**config.mk**
```make
export PLATFORM = asap7
export DESIGN_NAME = uart_rx_sipo
export DESIGN_NICKNAME = d
export VERILOG_FILES = /design/src/rtl/uart_pkg.sv /design/src/rtl/uart_rx_sipo_rx_sipo.sv /design/src/rtl/uart_rx_sipo.sv
export SDC_FILE = /design/constraint.sdc
export NUM_CORES = 1
export LEC_CHECK = 0
export BUFFER_PORTS_ARGS = -buffer_cell BUFx2_ASAP7_75t_R
export CAP_MARGIN = 20
export CORE_ASPECT_RATIO = 0.7
export CORE_MARGIN = 1.2
export CORE_UTILIZATION = 57
export CORNER = WC
export CTS_CLUSTER_SIZE = 12
export DETAILED_ROUTE_END_ITERATION = 8
export MAX_ROUTING_LAYER = M5
export PLACE_DENSITY = 0.79
export SYNTH_ARGS = -nofsm -noshare
export SYNTH_HDL_FRONTEND = slang
export SYNTH_HIERARCHICAL = 1
export SYNTH_MINIMUM_KEEP_SIZE = 0
export SYNTH_SLANG_ARGS = --single-unit
```
**constraint.sdc**
```tcl
# times in ps, capacitances in fF
create_clock -name clk -period 540 [get_ports clk]
set_input_delay 0 -clock clk [delete_from_list [all_inputs] [get_ports clk]]
set_output_delay 0 -clock clk [all_outputs]
set_load 1 [all_outputs]
```
**src/rtl/uart_pkg.sv**
```systemverilog
// Constants shared by the UART receive and transmit paths.
// Holds the FSM state encoding and the default frame geometry.
package uart_pkg;

  localparam int UART_DATA_BITS  = 8;
  localparam int UART_OVERSAMPLE = 16;

  localparam logic [2:0] ST_IDLE       = 3'd0;
  localparam logic [2:0] ST_START      = 3'd1;
  localparam logic [2:0] ST_DATA       = 3'd2;
  localparam logic [2:0] ST_STOP       = 3'd3;
  localparam logic [2:0] ST_BREAK_WAIT = 3'd4;

endpackage

```
**src/rtl/uart_rx_sipo_rx_sipo.sv**
```systemverilog
// Right-shift register that assembles an LSB-first serial word.
// The first bit shifted in ends up in bit 0 after DATA_BITS shifts.
module rx_sipo #(
  parameter int DATA_BITS = 8
) (
  input  logic                 clk,
  input  logic                 reset,
  input  logic                 shift_en,
  input  logic                 serial_in,
  output logic [DATA_BITS-1:0] data
);

  always_ff @(posedge clk or posedge reset) begin
    if (reset)
      data <= '0;
    else if (shift_en)
      data <= {serial_in, data[DATA_BITS-1:1]};
  end

endmodule

```
**src/rtl/uart_rx_sipo.sv**
```systemverilog
// UART receiver: 2-flop synchroniser, oversampled start/bit/stop timing,
// SIPO word assembly and a valid/read handshake with framing and overrun flags.
module uart_rx_sipo
  import uart_pkg::*;
#(
  parameter int DATA_BITS  = UART_DATA_BITS,
  parameter int OVERSAMPLE = UART_OVERSAMPLE
) (
  input  logic                 clk,
  input  logic                 reset,
  input  logic                 os_tick,
  input  logic                 rx_serial,
  input  logic                 rx_read,
  output logic [DATA_BITS-1:0] rx_data,
  output logic                 rx_valid,
  output logic                 frame_err,
  output logic                 overrun_err,
  output logic                 busy
);

  localparam int TW = $clog2(OVERSAMPLE);
  localparam int BW = (DATA_BITS > 1) ? $clog2(DATA_BITS) : 1;
  localparam logic [TW-1:0] TICK_MID  = TW'(OVERSAMPLE / 2 - 1);
  localparam logic [TW-1:0] TICK_LAST = TW'(OVERSAMPLE - 1);
  localparam logic [BW-1:0] BIT_LAST  = BW'(DATA_BITS - 1);

  logic                 sync1;
  logic                 rxs;
  logic [2:0]           state;
  logic [TW-1:0]        tick_cnt;
  logic [BW-1:0]        bit_cnt;
  logic [DATA_BITS-1:0] shreg;
  logic                 shift_en;
  logic                 stop_done;

  always_ff @(posedge clk or posedge reset) begin
    if (reset) begin
      sync1 <= 1'b1;
      rxs   <= 1'b1;
    end else begin
      sync1 <= rx_serial;
      rxs   <= sync1;
    end
  end

  assign shift_en  = os_tick && (state == ST_DATA) && (tick_cnt == TICK_LAST);
  assign stop_done = os_tick && (state == ST_STOP) && (tick_cnt == TICK_LAST);
  assign busy      = (state != ST_IDLE);

  rx_sipo #(.DATA_BITS(DATA_BITS)) u_sipo (
    .clk       (clk),
    .reset     (reset),
    .shift_en  (shift_en),
    .serial_in (rxs),
    .data      (shreg)
  );

  always_ff @(posedge clk or posedge reset) begin
    if (reset) begin
      state    <= ST_IDLE;
      tick_cnt <= '0;
      bit_cnt  <= '0;
    end else begin
      case (state)
        ST_IDLE: begin
          // Start detection runs every clock, not only on os_tick.
          if (!rxs) begin
            state    <= ST_START;
            tick_cnt <= '0;
          end
        end
        ST_START: begin
          if (os_tick) begin
            if (tick_cnt == TICK_MID) begin
              tick_cnt <= '0;
              bit_cnt  <= '0;
              state    <= rxs ? ST_IDLE : ST_DATA;
            end else begin
              tick_cnt <= tick_cnt + TW'(1);
            end
          end
        end
        ST_DATA: begin
          if (os_tick) begin
            if (tick_cnt == TICK_LAST) begin
              tick_cnt <= '0;
              if (bit_cnt == BIT_LAST) begin
                bit_cnt <= '0;
                state   <= ST_STOP;
              end else begin
                bit_cnt <= bit_cnt + BW'(1);
              end
            end else begin
              tick_cnt <= tick_cnt + TW'(1);
            end
          end
        end
        ST_STOP: begin
          if (os_tick) begin
            if (tick_cnt == TICK_LAST) begin
              tick_cnt <= '0;
              state    <= rxs ? ST_IDLE : ST_BREAK_WAIT;
            end else begin
              tick_cnt <= tick_cnt + TW'(1);
            end
          end
        end
        ST_BREAK_WAIT: begin
          if (rxs)
            state <= ST_IDLE;
        end
        default: state <= ST_IDLE;
      endcase
    end
  end

  // A completing word takes priority over a same-cycle read.
  always_ff @(posedge clk or posedge reset) begin
    if (reset) begin
      rx_data     <= '0;
      rx_valid    <= 1'b0;
      frame_err   <= 1'b0;
      overrun_err <= 1'b0;
    end else if (stop_done) begin
      rx_data     <= shreg;
      rx_valid    <= 1'b1;
      frame_err   <= ~rxs;
      overrun_err <= overrun_err | (rx_valid & ~rx_read);
    end else if (rx_read && rx_valid) begin
      rx_valid    <= 1'b0;
      frame_err   <= 1'b0;
      overrun_err <= 1'b0;
    end
  end

endmodule

```
==> results.py, run 1 <==
metrics = {
    "grt": {
        "grt_busiest_layer": "M2",
        "grt_first_pass_wirelength_um": 672,
        "grt_use_m3_pct": 12.5,
        "groute.layer.m2.usage_pct": 15.4,
        "overall_global_routing_usage_pct": 8.68,
        "number_of_global_route_vias_before_repair": 1517,
        "overflow": 0,
        "grt_max_degree": 22,
        "grtUsagem4_pct": 2.28,
    },
    "worst_setup_path": {
        "setup.worst_path.end_class": "register",
        "timing.rr.start": "tick_cnt[0]$_DFFE_PP0P_",
        "critical_path.startpoint_type": "register",
        "critPathArrivalTime_ps": 538,
        "ff2ff_setup_slack_ps": 55,
        "cp_data_required_time_ps": 593,
        "timing_worst_setup_path_type": "reg -> reg",
        "critical_path.reg2reg.endpoint": "overrun_err$_DFFE_PP0P_",
        "worst-r2r-cell-count": 7,
        "critPathMaxFanout": 21,
    },
    "logic_synthesis": {
        "synth.most_common_cell": "INVx1_ASAP7_75t_R",
        "synth_cell_types": 29,
        "postSynth.topFlopCell": "DFFASRHQNx1_ASAP7_75t_R",
        "netlist_top_cells_count": "INVx1_ASAP7_75t_R (34), DFFASRHQNx1_ASAP7_75t_R (31), NAND2x1_ASAP7_75t_R (23)",
        "synth_seq_area_share_pct": 48.2,
        "async_flop_share_pct": 100,
        "yosysTopAreaCell": "DFFASRHQNx1_ASAP7_75t_R",
        "top_post_synthesis_cells_by_area": "DFFASRHQNx1_ASAP7_75t_R (48%), OA21x2_ASAP7_75t_R (8.8%), NAND2x1_ASAP7_75t_R (8.2%)",
        "synth_warnings": 33,
        "post_synthesis_instance_area_um2": 24.4,
        "ys_ff_latch": 31,
        "post_synth_inst_count": 174,
        "synth_top_area_share_pct": 48.2,
        "post_synth.cell_area_avg_um2": 0.140,
    },
    "sta": {
        "report.final.hold_viol_count": 0,
        "post_route_clock_skew_ps": 7.23,
        "timing.final.crit_period_ps": 485,
        "rsz0062_at_grt": "false",
        "clock.fmax_mhz": 2060,
        "slew_violations": 0,
        "hold-worst-slack_ps": 4.86,
        "timing.slew.headroom_pct": 27.3,
        "tightest_slew_ps": 232,
        "final.setup.tns_ps": 0,
        "finalCritPeriodShare_pct": 89.9,
        "setup_viol_count_final": 0,
    },
    "clocking": {
        "clk-insertion-delay-late_ps": 75,
        "cts.reportedPaths.clkPinSlew_ps": 46,
        "cts.sink_count": 31,
        "tritoncts": "done",
        "cts_setup_buffers": 0,
        "hold_buffers": 12,
        "number_of_levels_in_the_clock_h_tree": 2,
        "post_cts_resize_count": 0,
        "clockBufferDepth": 2,
        "clock-root-buffer": "BUFx2_ASAP7_75t_R",
        "cts_buffers": 5,
    },
    "layout": {
        "nets": 240,
        "syn2layout_area_growth_pct": 17.8,
        "nFillCells": 212,
        "num_antenna_cells": 0,
        "drive_above_1_share_pct": 32.3,
    },
    "placement": {
        "detailed_place_hpwl_um": 284,
        "gpl.final_weighted_congestion": 0.554,
        "io_buffer_count": 16,
    },
    "floorplan": {
        "die-width_um": 10.2,
        "core.rowCount": 19,
        "floorplan.initialDensity_pct": 61.1,
        "floorplan.core_area_um2": 39.9,
        "die_ar_um2": 80.4,
        "die-height_um": 7.87,
        "ios": 17,
    },
    "route": {
        "drc": 0,
        "routed_via_density": 5.93,
        "detail_route_m3_wl_um": 181,
        "wl_m4_um": 38,
        "m2Wirelength_um": 155,
        "detail_route.wirelength_um": 387,
        "detailroute.via_count": 1619,
        "drtIter0Drc": 47,
        "firstDrtPassIters": 3,
        "drt-wirelength-per-cell_um": 1.42,
        "detail-route-antenna-nets": 0,
    },
    "flow_run": {
        "maxCapViolations": 0,
    },
    "power_and_ir_drop": {
        "static-leakage-power_nw": 255,
        "power.density_nw_per_um2": 8480,
        "worst_ir_drop_vdd_mv": 2.59,
    },
    "worst_hold_path": {
        "worst_min_delay_path_category": "in -> async",
    },
    "status": {
        "run_status": "complete, no violations",
    },
}
==> through the flow <==
step | utilization [%] | instances | setup slack [ps] | total power, W | cell area [µm²]
global placement | 68.0 | 254 | 83.3 | 0.000206 | 27.1
global route | 72.0 | 273 | 41.3 | 0.000255 | 28.7
finish | 72.0 | 273 | 54.7 | 0.000244 | 28.7
CTS | 72.0 | 273 | 54.1 | 0.000244 | 28.7
detailed placement | 68.0 | 254 | 78.8 | 0.000208 | 27.1
floorplan | - | 203 | 131 | 0.000192 | 25.7
==> critical path, stage by stage, from the launching register on <==
cell and delay, ps:
DFFASRHQNx1_ASAP7_75t_R 111, BUFx2_ASAP7_75t_R 51, OR2x2_ASAP7_75t_R 45, OR5x1_ASAP7_75t_R 73
BUFx2_ASAP7_75t_R 78, OA21x2_ASAP7_75t_R 60, OAI21x1_ASAP7_75t_R 17, BUFx2_ASAP7_75t_R 27
==> power by group <==
group / internal [W] / total, W / leakage, nW / switching (W)
Sequential: 0.0000799 / 0.0000968 / 73.5 / 0.0000168
Combinational: 0.0000605 / 0.000111 / 170 / 0.0000508
Clock: 0.0000183 / 0.0000355 / 12.3 / 0.0000172
==> cell type report <==
class	count	area [µm²]	share of cell area [%]
clock buffers	7	0.744	2.59
inverters	34	1.49	5.18
tie cells	31	1.36	4.72
repair buffers	34	2.48	8.63
well taps	38	1.11	3.86
multi-input cells	98	9.81	34.1
flip-flops and latches	31	11.8	40.9
==> how the worst max path moves through the flow <==
stage          cells past startpoint  slack, ps                    start                          to
2_1_floorplan                      8        131  tick_cnt[0]$_DFFE_PP0P_  u_sipo/data[0]$_DFFE_PP0P_
5_1_grt                            7         41  tick_cnt[0]$_DFFE_PP0P_     overrun_err$_DFFE_PP0P_
6_report                           7         55  tick_cnt[0]$_DFFE_PP0P_     overrun_err$_DFFE_PP0P_
3_5_place_dp                       4         79  tick_cnt[1]$_DFFE_PP0P_  u_sipo/data[7]$_DFFE_PP0P_
3_3_place_gp                       6         83  tick_cnt[0]$_DFFE_PP0P_     overrun_err$_DFFE_PP0P_
4_1_cts                            7         54  tick_cnt[0]$_DFFE_PP0P_     overrun_err$_DFFE_PP0P_
==> placed cells by master (no fill, tap or decap) <==
| cell type | n |
|---|---|
| XOR2x2_ASAP7_75t_R | 1 |
| NOR3x1_ASAP7_75t_R | 2 |
| DFFASRHQNx1_ASAP7_75t_R | 31 |
| OA211x2_ASAP7_75t_R | 1 |
| NAND2x2_ASAP7_75t_R | 1 |
| NAND2x1_ASAP7_75t_R | 23 |
| OAI21x1_ASAP7_75t_R | 5 |
| AO32x1_ASAP7_75t_R | 2 |
| OR5x1_ASAP7_75t_R | 1 |
| XNOR2x2_ASAP7_75t_R | 2 |
| TIEHIx1_ASAP7_75t_R | 31 |
| BUFx2_ASAP7_75t_R | 39 |
| OR2x2_ASAP7_75t_R | 2 |
| BUFx10_ASAP7_75t_R | 1 |
| AND4x1_ASAP7_75t_R | 2 |
| AND3x1_ASAP7_75t_R | 10 |
| NOR2x1_ASAP7_75t_R | 4 |
| AOI21x1_ASAP7_75t_R | 1 |
| BUFx8_ASAP7_75t_R | 1 |
| INVx1_ASAP7_75t_R | 34 |
| AO21x1_ASAP7_75t_R | 10 |
| AO22x1_ASAP7_75t_R | 1 |
| AND2x2_ASAP7_75t_R | 5 |
| OR3x1_ASAP7_75t_R | 2 |
| OA222x2_ASAP7_75t_R | 1 |
| OA22x2_ASAP7_75t_R | 1 |
| OA21x2_ASAP7_75t_R | 21 |
==> flip-flops by register name, indices dropped and copies added, names as in the netlist <==
name         count
bit_cnt          3
frame_err        1
overrun_err      1
rx_data          8
rx_valid         1
rxs              1
state            3
sync1            1
tick_cnt         4
u_sipo/data      8
==> logic make-up (layout without fill, tap and decap cells) <==
family,after synthesis,in the layout,synth area share [%]
buffers and inverters,43,75,11.2
flip-flops,31,31,48.2
XOR/XNOR,3,3,1.97
AND/OR/NAND/NOR,52,52,19.7
other,2,31,0.359
AO/OA/AOI/OAI,43,43,18.5
==> metal layers <==
metal  up-vias  share of wire, %
M6           0                 0
M4          15               9.8
M1         640                 -
M2         889                40
M3          75                47
M5           0               3.1
M7           -                 0
Note: power is estimated with default switching activity, not from simulation.
==> run 2: changes to the inputs <==
--- a/config.mk
+++ b/config.mk
@@ -9,12 +9,11 @@
 export CAP_MARGIN = 20
 export CORE_ASPECT_RATIO = 0.7
 export CORE_MARGIN = 1.2
-export CORE_UTILIZATION = 57
+export CORE_UTILIZATION = 35
 export CORNER = WC
 export CTS_CLUSTER_SIZE = 12
 export DETAILED_ROUTE_END_ITERATION = 8
 export MAX_ROUTING_LAYER = M5
-export PLACE_DENSITY = 0.79
 export SYNTH_ARGS = -nofsm -noshare
 export SYNTH_HDL_FRONTEND = slang
 export SYNTH_HIERARCHICAL = 1
==> results.py, run 2 (synthesis gave the netlist of run 1 again) <==
metrics = {
    "layout": {
        "reg_top3": "rx_data: 8 flops, u_sipo/data: 8 flops, tick_cnt: 4 flops",
        "layout.cells.most_common": "BUFx2_ASAP7_75t_R",
        "nFillCells": 350,
        "mostFrequentLayoutCells": "BUFx2_ASAP7_75t_R (39), INVx1_ASAP7_75t_R (34), DFFASRHQNx1_ASAP7_75t_R (31), TIEHIx1_ASAP7_75t_R (31), NAND2x1_ASAP7_75t_R (23)",
        "nets": 240,
        "syn2layout_area_growth_pct": 19.5,
        "drive_above_1_share_pct": 32.6,
        "ff_latch_area_um2": 11.8,
        "num_antenna_cells": 0,
        "multi_input_comb_area_um2": 9.81,
    },
    "route": {
        "top_layer": "M5",
        "wl_m4_um": 29,
        "firstDrtPassIters": 2,
        "detailroute.via_count": 1604,
        "m2Wirelength_um": 193,
        "detail_route.wirelength_um": 392,
        "detail_route_m3_wl_um": 156,
        "drtIter0Drc": 22,
        "drt-wirelength-per-cell_um": 1.37,
        "routed_via_density": 5.61,
        "detail-route-antenna-nets": 0,
        "drc": 0,
    },
    "sta": {
        "rsz0062_at_grt": "false",
        "report.final.hold_viol_count": 0,
        "post_route_clock_skew_ps": 7.03,
        "final.setup.tns_ps": 0,
        "setup_viol_count_final": 0,
        "slew_violations": 0,
        "timing.slew.headroom_pct": 30.1,
        "finalCritPeriodShare_pct": 88.2,
        "tightest_slew_ps": 224,
        "clock.fmax_mhz": 2100,
        "timing.final.crit_period_ps": 476,
    },
    "power_and_ir_drop": {
        "pwr-share-seq_pct": 40.3,
        "pwr-share-clk_pct": 14.5,
        "fraction_of_power_spent_switching_nets_pct": 34.8,
        "internal_power_w": 0.000159,
        "worst_ir_drop_vdd_mv": 2.24,
        "static-leakage-power_nw": 256,
        "net-switching-power_w": 0.0000848,
        "totalPowerFinal_w": 0.000244,
        "power.density_nw_per_um2": 8370,
        "comb_power_share_pct": 45.2,
    },
    "clocking": {
        "clockBufferDepth": 2,
        "clk-insertion-delay-late_ps": 74,
        "cts.reportedPaths.clkPinSlew_ps": 41,
        "cts.sink_count": 31,
        "clock-root-buffer": "BUFx2_ASAP7_75t_R",
        "tritoncts": "done",
        "number_of_levels_in_the_clock_h_tree": 2,
        "cts_buffers": 5,
    },
    "floorplan": {
        "floorplan.initialDensity_pct": 36.4,
        "die-width_um": 12.4,
        "die-height_um": 9.39,
        "ios": 17,
        "die_ar_um2": 116,
        "floorplan.core_area_um2": 67.1,
        "core.rowCount": 25,
    },
    "worst_setup_path": {
        "critical_path.startpoint_type": "register",
        "critPathMaxFanout": 21,
        "timing.critical_path.mode_cell": "BUFx2_ASAP7_75t_R",
        "critical_path.slowest_cell": "DFFASRHQNx1_ASAP7_75t_R",
        "critPathMaxStageDelay_ps": 103,
        "critPathArrivalTime_ps": 526,
        "worst_path_cell_trace": "BUFx2 > OR3x1 > OR5x1 > BUFx3 > OA21x2 > OAI21x1 > BUFx2",
        "cp_data_required_time_ps": 590,
        "setup.worst_path.end_class": "register",
        "timing_worst_setup_path_type": "reg -> reg",
    },
    "worst_hold_path": {
        "worst_min_delay_path_category": "in -> reg",
    },
    "grt": {
        "overall_global_routing_usage_pct": 5.72,
        "grt_max_degree": 22,
        "number_of_global_route_vias_before_repair": 1436,
        "grt_first_pass_wirelength_um": 661,
        "overflow": 0,
    },
    "placement": {
        "detailed_place_hpwl_um": 301,
        "gpl.final_weighted_congestion": 0.619,
        "io_buffer_count": 16,
    },
    "flow_run": {
        "maxCapViolations": 0,
    },
    "status": {
        "run_status": "complete, no violations",
    },
}
==> run 2: cell types whose count changed in the layout (fill, tap and decap cells not counted), sizes merged <==
cell / previous run / this run
BUF: 41 / 42
==> run 2: what timing repair did <==
item | CTS | global route
gates resized for setup | 0 | 0
hold buffers | 12 | 0
endpoints found under the hold margin | 25 | 0
setup buffers | 0 | 0
==> run 2: area by class of cell <==
| type | instances | area share, % |
|---|---|---|
| clock buffers | 8 | 2.70 |
| inverters | 34 | 5.10 |
| multi-input cells | 98 | 33.7 |
| flip-flops and latches | 31 | 40.3 |
| well taps | 50 | 5.00 |
| tie cells | 31 | 4.65 |
| repair buffers | 34 | 8.55 |
==> run 2: metal layers <==
metal | vias to the layer above | global-route usage [%]
M3 | 65 | 6.68
M4 | 12 | 1.66
M7 | - | -
M6 | 0 | -
M2 | 886 | 11.9
M5 | 0 | 1.62
M1 | 641 | -
==> run 2: per-stage QoR <==
| step | cell area (µm²) | utilization (%) | setup slack [ps] | instances | hold WS, ps |
|---|---|---|---|---|---|
| after floorplan | 25.7 | - | 131 | 203 | -18.9 |
| after global placement | 27.5 | 41.0 | 81.4 | 266 | 7.18 |
| after detailed placement | 27.5 | 41.0 | 78.2 | 266 | 7.17 |
| after CTS | 29.1 | 43.5 | 62.5 | 286 | 7.04 |
| after global routing | 29.1 | 43.5 | 48.0 | 286 | 4.21 |
| final | 29.1 | 43.5 | 63.7 | 286 | 9.38 |
==> run 2: power by group through the flow <==
stage | combinational [W] | sequential (W) | clock, W
2_1_floorplan | 0.0000957 | 0.0000959 | 0
6_report | 0.000110 | 0.0000983 | 0.0000354
3_5_place_dp | 0.000109 | 0.0000997 | 0
4_1_cts | 0.000111 | 0.0000983 | 0.0000361
5_1_grt | 0.000117 | 0.000100 | 0.0000382
3_3_place_gp | 0.000109 | 0.0000997 | 0
==> run 2: path summary, 6_finish.rpt <==
check                      slack [ps]                    endpoint                 start  cells past startpoint
setup / recovery                   64     overrun_err$_DFFE_PP0P_  state[1]$_DFFE_PP0P_                      7
hold / removal                      9        rx_valid$_DFFE_PP0P_               rx_read                      5
setup reg to reg                   64     overrun_err$_DFFE_PP0P_  state[1]$_DFFE_PP0P_                      7
hold reg to reg                    67               rxs$_DFF_PP1_       sync1$_DFF_PP1_                      1
max in group asynchronous         375      rx_data[6]$_DFFE_PP0P_                 reset                      5
min in group asynchronous          11  u_sipo/data[1]$_DFFE_PP0P_                 reset                      5
==> run 2: worst max-delay path: cells and delay by family (launching register included) <==
kind / cells / cell delay (ps)
buffers and inverters: 3 / 143
and+or+nand+nor: 2 / 132
DFF: 1 / 103
AOI/OAI and AO/OA: 2 / 71
==> run 3: changes to the inputs <==
--- a/config.mk
+++ b/config.mk
@@ -7,11 +7,10 @@
 export LEC_CHECK = 0
 export BUFFER_PORTS_ARGS = -buffer_cell BUFx2_ASAP7_75t_R
 export CAP_MARGIN = 20
-export CORE_ASPECT_RATIO = 0.7
+export CORE_ASPECT_RATIO = 0.75
 export CORE_MARGIN = 1.2
-export CORE_UTILIZATION = 35
+export CORE_UTILIZATION = 40
 export CORNER = WC
-export CTS_CLUSTER_SIZE = 12
 export DETAILED_ROUTE_END_ITERATION = 8
 export MAX_ROUTING_LAYER = M5
 export SYNTH_ARGS = -nofsm -noshare
==> results.py, run 3 (synthesis gave the netlist of run 1 again) <==
metrics = {
    "layout": {
        "reg_top3": "rx_data: 8 flops, u_sipo/data: 8 flops, tick_cnt: 4 flops",
        "num_antenna_cells": 0,
        "finalInstanceArea_um2": 29.2,
        "layout.cells.most_common": "BUFx2_ASAP7_75t_R",
        "mostFrequentLayoutCells": "BUFx2_ASAP7_75t_R (40), INVx1_ASAP7_75t_R (34), DFFASRHQNx1_ASAP7_75t_R (31), TIEHIx1_ASAP7_75t_R (31), NAND2x1_ASAP7_75t_R (23)",
        "drive_above_1_share_pct": 33.2,
        "syn2layout_area_growth_pct": 19.9,
        "nets": 242,
        "utilization_pct": 50.4,
    },
    "power_and_ir_drop": {
        "net-switching-power_w": 0.0000862,
        "power.density_nw_per_um2": 8370,
        "static-leakage-power_nw": 259,
        "comb_power_share_pct": 45.1,
        "fraction_of_power_spent_switching_nets_pct": 35.2,
        "internal_power_w": 0.000158,
        "worst_ir_drop_vdd_mv": 1.63,
        "pwr-share-seq_pct": 40.0,
        "pwr-share-clk_pct": 14.9,
    },
    "worst_setup_path": {
        "ff2ff_setup_slack_ps": 66,
        "setup.worst_path.end_class": "register",
        "critical_path.slowest_cell": "AND3x1_ASAP7_75t_R",
        "cp_data_required_time_ps": 587,
        "critPathTopFamily": "simple AND/OR/NAND/NOR gates",
        "critPathArrivalTime_ps": 521,
        "worst-path-buf-inv": 0,
        "critPathMaxStageDelay_ps": 134,
        "timing.critical_path.mode_cell": "AND3x1_ASAP7_75t_R",
        "critical_path.startpoint_type": "register",
        "worst_path_cell_trace": "NOR3x1 > AND3x1 > AND3x1 > OA21x2",
        "critical_path.reg2reg.endpoint": "u_sipo/data[6]$_DFFE_PP0P_",
        "worst-r2r-cell-count": 4,
        "timing_worst_setup_path_type": "reg -> reg",
        "critPathMaxFanout": 18,
        "timing.rr.start": "tick_cnt[1]$_DFFE_PP0P_",
    },
    "clocking": {
        "cts_buffers": 5,
        "post_cts_resize_count": 0,
        "cts.sink_count": 31,
        "clk-insertion-delay-late_ps": 75,
        "clock-root-buffer": "BUFx2_ASAP7_75t_R",
        "tritoncts": "done",
        "cts.reportedPaths.clkPinSlew_ps": 47,
        "cts_setup_buffers": 0,
        "clockBufferDepth": 2,
        "number_of_levels_in_the_clock_h_tree": 2,
    },
    "placement": {
        "gpl.final_weighted_congestion": 0.591,
        "detailed_place_hpwl_um": 286,
        "io_buffer_count": 16,
        "placed_cell_area_um2": 27.4,
        "place_ws_ps": 72.7,
    },
    "sta": {
        "timing.slew.headroom_pct": 28.0,
        "setup_slack_ps": 66.0,
        "hold-worst-slack_ps": 17.9,
        "rsz0062_at_grt": "false",
        "finalCritPeriodShare_pct": 87.8,
        "tightest_slew_ps": 230,
        "slew_violations": 0,
        "setup_viol_count_final": 0,
        "report.final.hold_viol_count": 0,
        "final.setup.tns_ps": 0,
        "clock.fmax_mhz": 2110,
        "timing.final.crit_period_ps": 474,
        "post_route_clock_skew_ps": 6.99,
    },
    "grt": {
        "grt_first_pass_wirelength_um": 654,
        "number_of_global_route_vias_before_repair": 1457,
        "overall_global_routing_usage_pct": 6.13,
        "grt_max_degree": 22,
        "overflow": 0,
    },
    "floorplan": {
        "core.rowCount": 24,
        "ios": 17,
        "floorplan.initialDensity_pct": 42.0,
        "die-height_um": 9.16,
        "floorplan.core_area_um2": 58.1,
        "die_ar_um2": 105,
        "die-width_um": 11.4,
    },
    "route": {
        "detail_route.wirelength_um": 388,
        "detail-route-antenna-nets": 0,
        "drt-wirelength-per-cell_um": 1.36,
        "drtIter0Drc": 16,
        "firstDrtPassIters": 3,
        "detailroute.via_count": 1655,
        "drc": 0,
        "routed_via_density": 5.79,
    },
    "worst_hold_path": {
        "hold_path_startpoint": "os_tick",
        "holdPathStages": 4,
        "timing.hold.worst_endpoint": "tick_cnt[0]$_DFFE_PP0P_",
        "worst_min_delay_path_category": "in -> reg",
    },
    "status": {
        "run_status": "complete, no violations",
    },
    "flow_run": {
        "maxCapViolations": 0,
    },
}
==> run 3: cell types whose count changed in the layout (fill, tap and decap cells not counted), sizes merged <==
| cell | change |
|---|---|
| INV | +1 |
| BUF | +1 |
==> run 3: metrics by stage <==
stage	power (W)	std cells
3_3_place_gp	0.000209	264
2_1_floorplan	0.000192	203
5_1_grt	0.000255	286
3_5_place_dp	0.000209	264
4_1_cts	0.000246	286
6_report	0.000245	286
==> run 3: how the worst max path moves through the flow <==
stage                                       start  slack [ps]  cells after the start                    endpoint
after floorplan           tick_cnt[0]$_DFFE_PP0P_         131                      8  u_sipo/data[0]$_DFFE_PP0P_
after global placement    tick_cnt[1]$_DFFE_PP0P_          81                      4  u_sipo/data[5]$_DFFE_PP0P_
after detailed placement  tick_cnt[1]$_DFFE_PP0P_          73                      4  u_sipo/data[7]$_DFFE_PP0P_
after CTS                 tick_cnt[1]$_DFFE_PP0P_          65                      4  u_sipo/data[6]$_DFFE_PP0P_
after global routing      tick_cnt[1]$_DFFE_PP0P_          47                      4  u_sipo/data[6]$_DFFE_PP0P_
final                     tick_cnt[1]$_DFFE_PP0P_          66                      4  u_sipo/data[6]$_DFFE_PP0P_
==> run 3: worst min-delay path: cells and delay by family <==
| family | cells | cell delay [ps] |
|---|---|---|
| buffers and inverters | 2 | 57 |
| AO/OA/AOI/OAI | 1 | 34 |
| AND/OR/NAND/NOR | 1 | 29 |
==> run 3: power groups by stage <==
stage               combinational, W  clock [W]  sequential (W)
finish                      0.000110  0.0000364       0.0000980
global route                0.000117  0.0000387       0.0000998
CTS                         0.000111  0.0000370       0.0000981
detailed placement          0.000109          0       0.0000995
global placement            0.000109          0       0.0000996
floorplan                  0.0000957          0       0.0000959
==> run 3: layer usage <==
| metal | global-route usage [%] | wire length, µm | part of all wire (%) | vias to the layer above |
|---|---|---|---|---|
| M2 | 11.4 | 178 | 46 | 923 |
| M1 | - | - | - | 645 |
| M7 | - | 0 | 0 | - |
| M5 | 1.56 | 10 | 2.6 | 0 |
| M4 | 1.84 | 30 | 7.7 | 13 |
| M6 | - | 0 | 0 | 0 |
| M3 | 8.30 | 168 | 43 | 74 |
==> run 3: final cells by class <==
cell class / instances / area (µm²)
clock inverters: 1 / 0.0875
clock buffers: 7 / 0.714
well taps: 48 / 1.40
multi-input cells: 98 / 9.81
tie cells: 31 / 1.36
repair buffers: 36 / 2.64
fillers: 329 / 28.8
inverters: 34 / 1.49
flip-flops and latches: 31 / 11.8
==> run 3: timing repair <==
| item | CTS | global route |
|---|---|---|
| endpoints found under the hold margin | 18 | 0 |
| endpoints found under the setup margin | 0 | 0 |
| hold buffers | 14 | 0 |
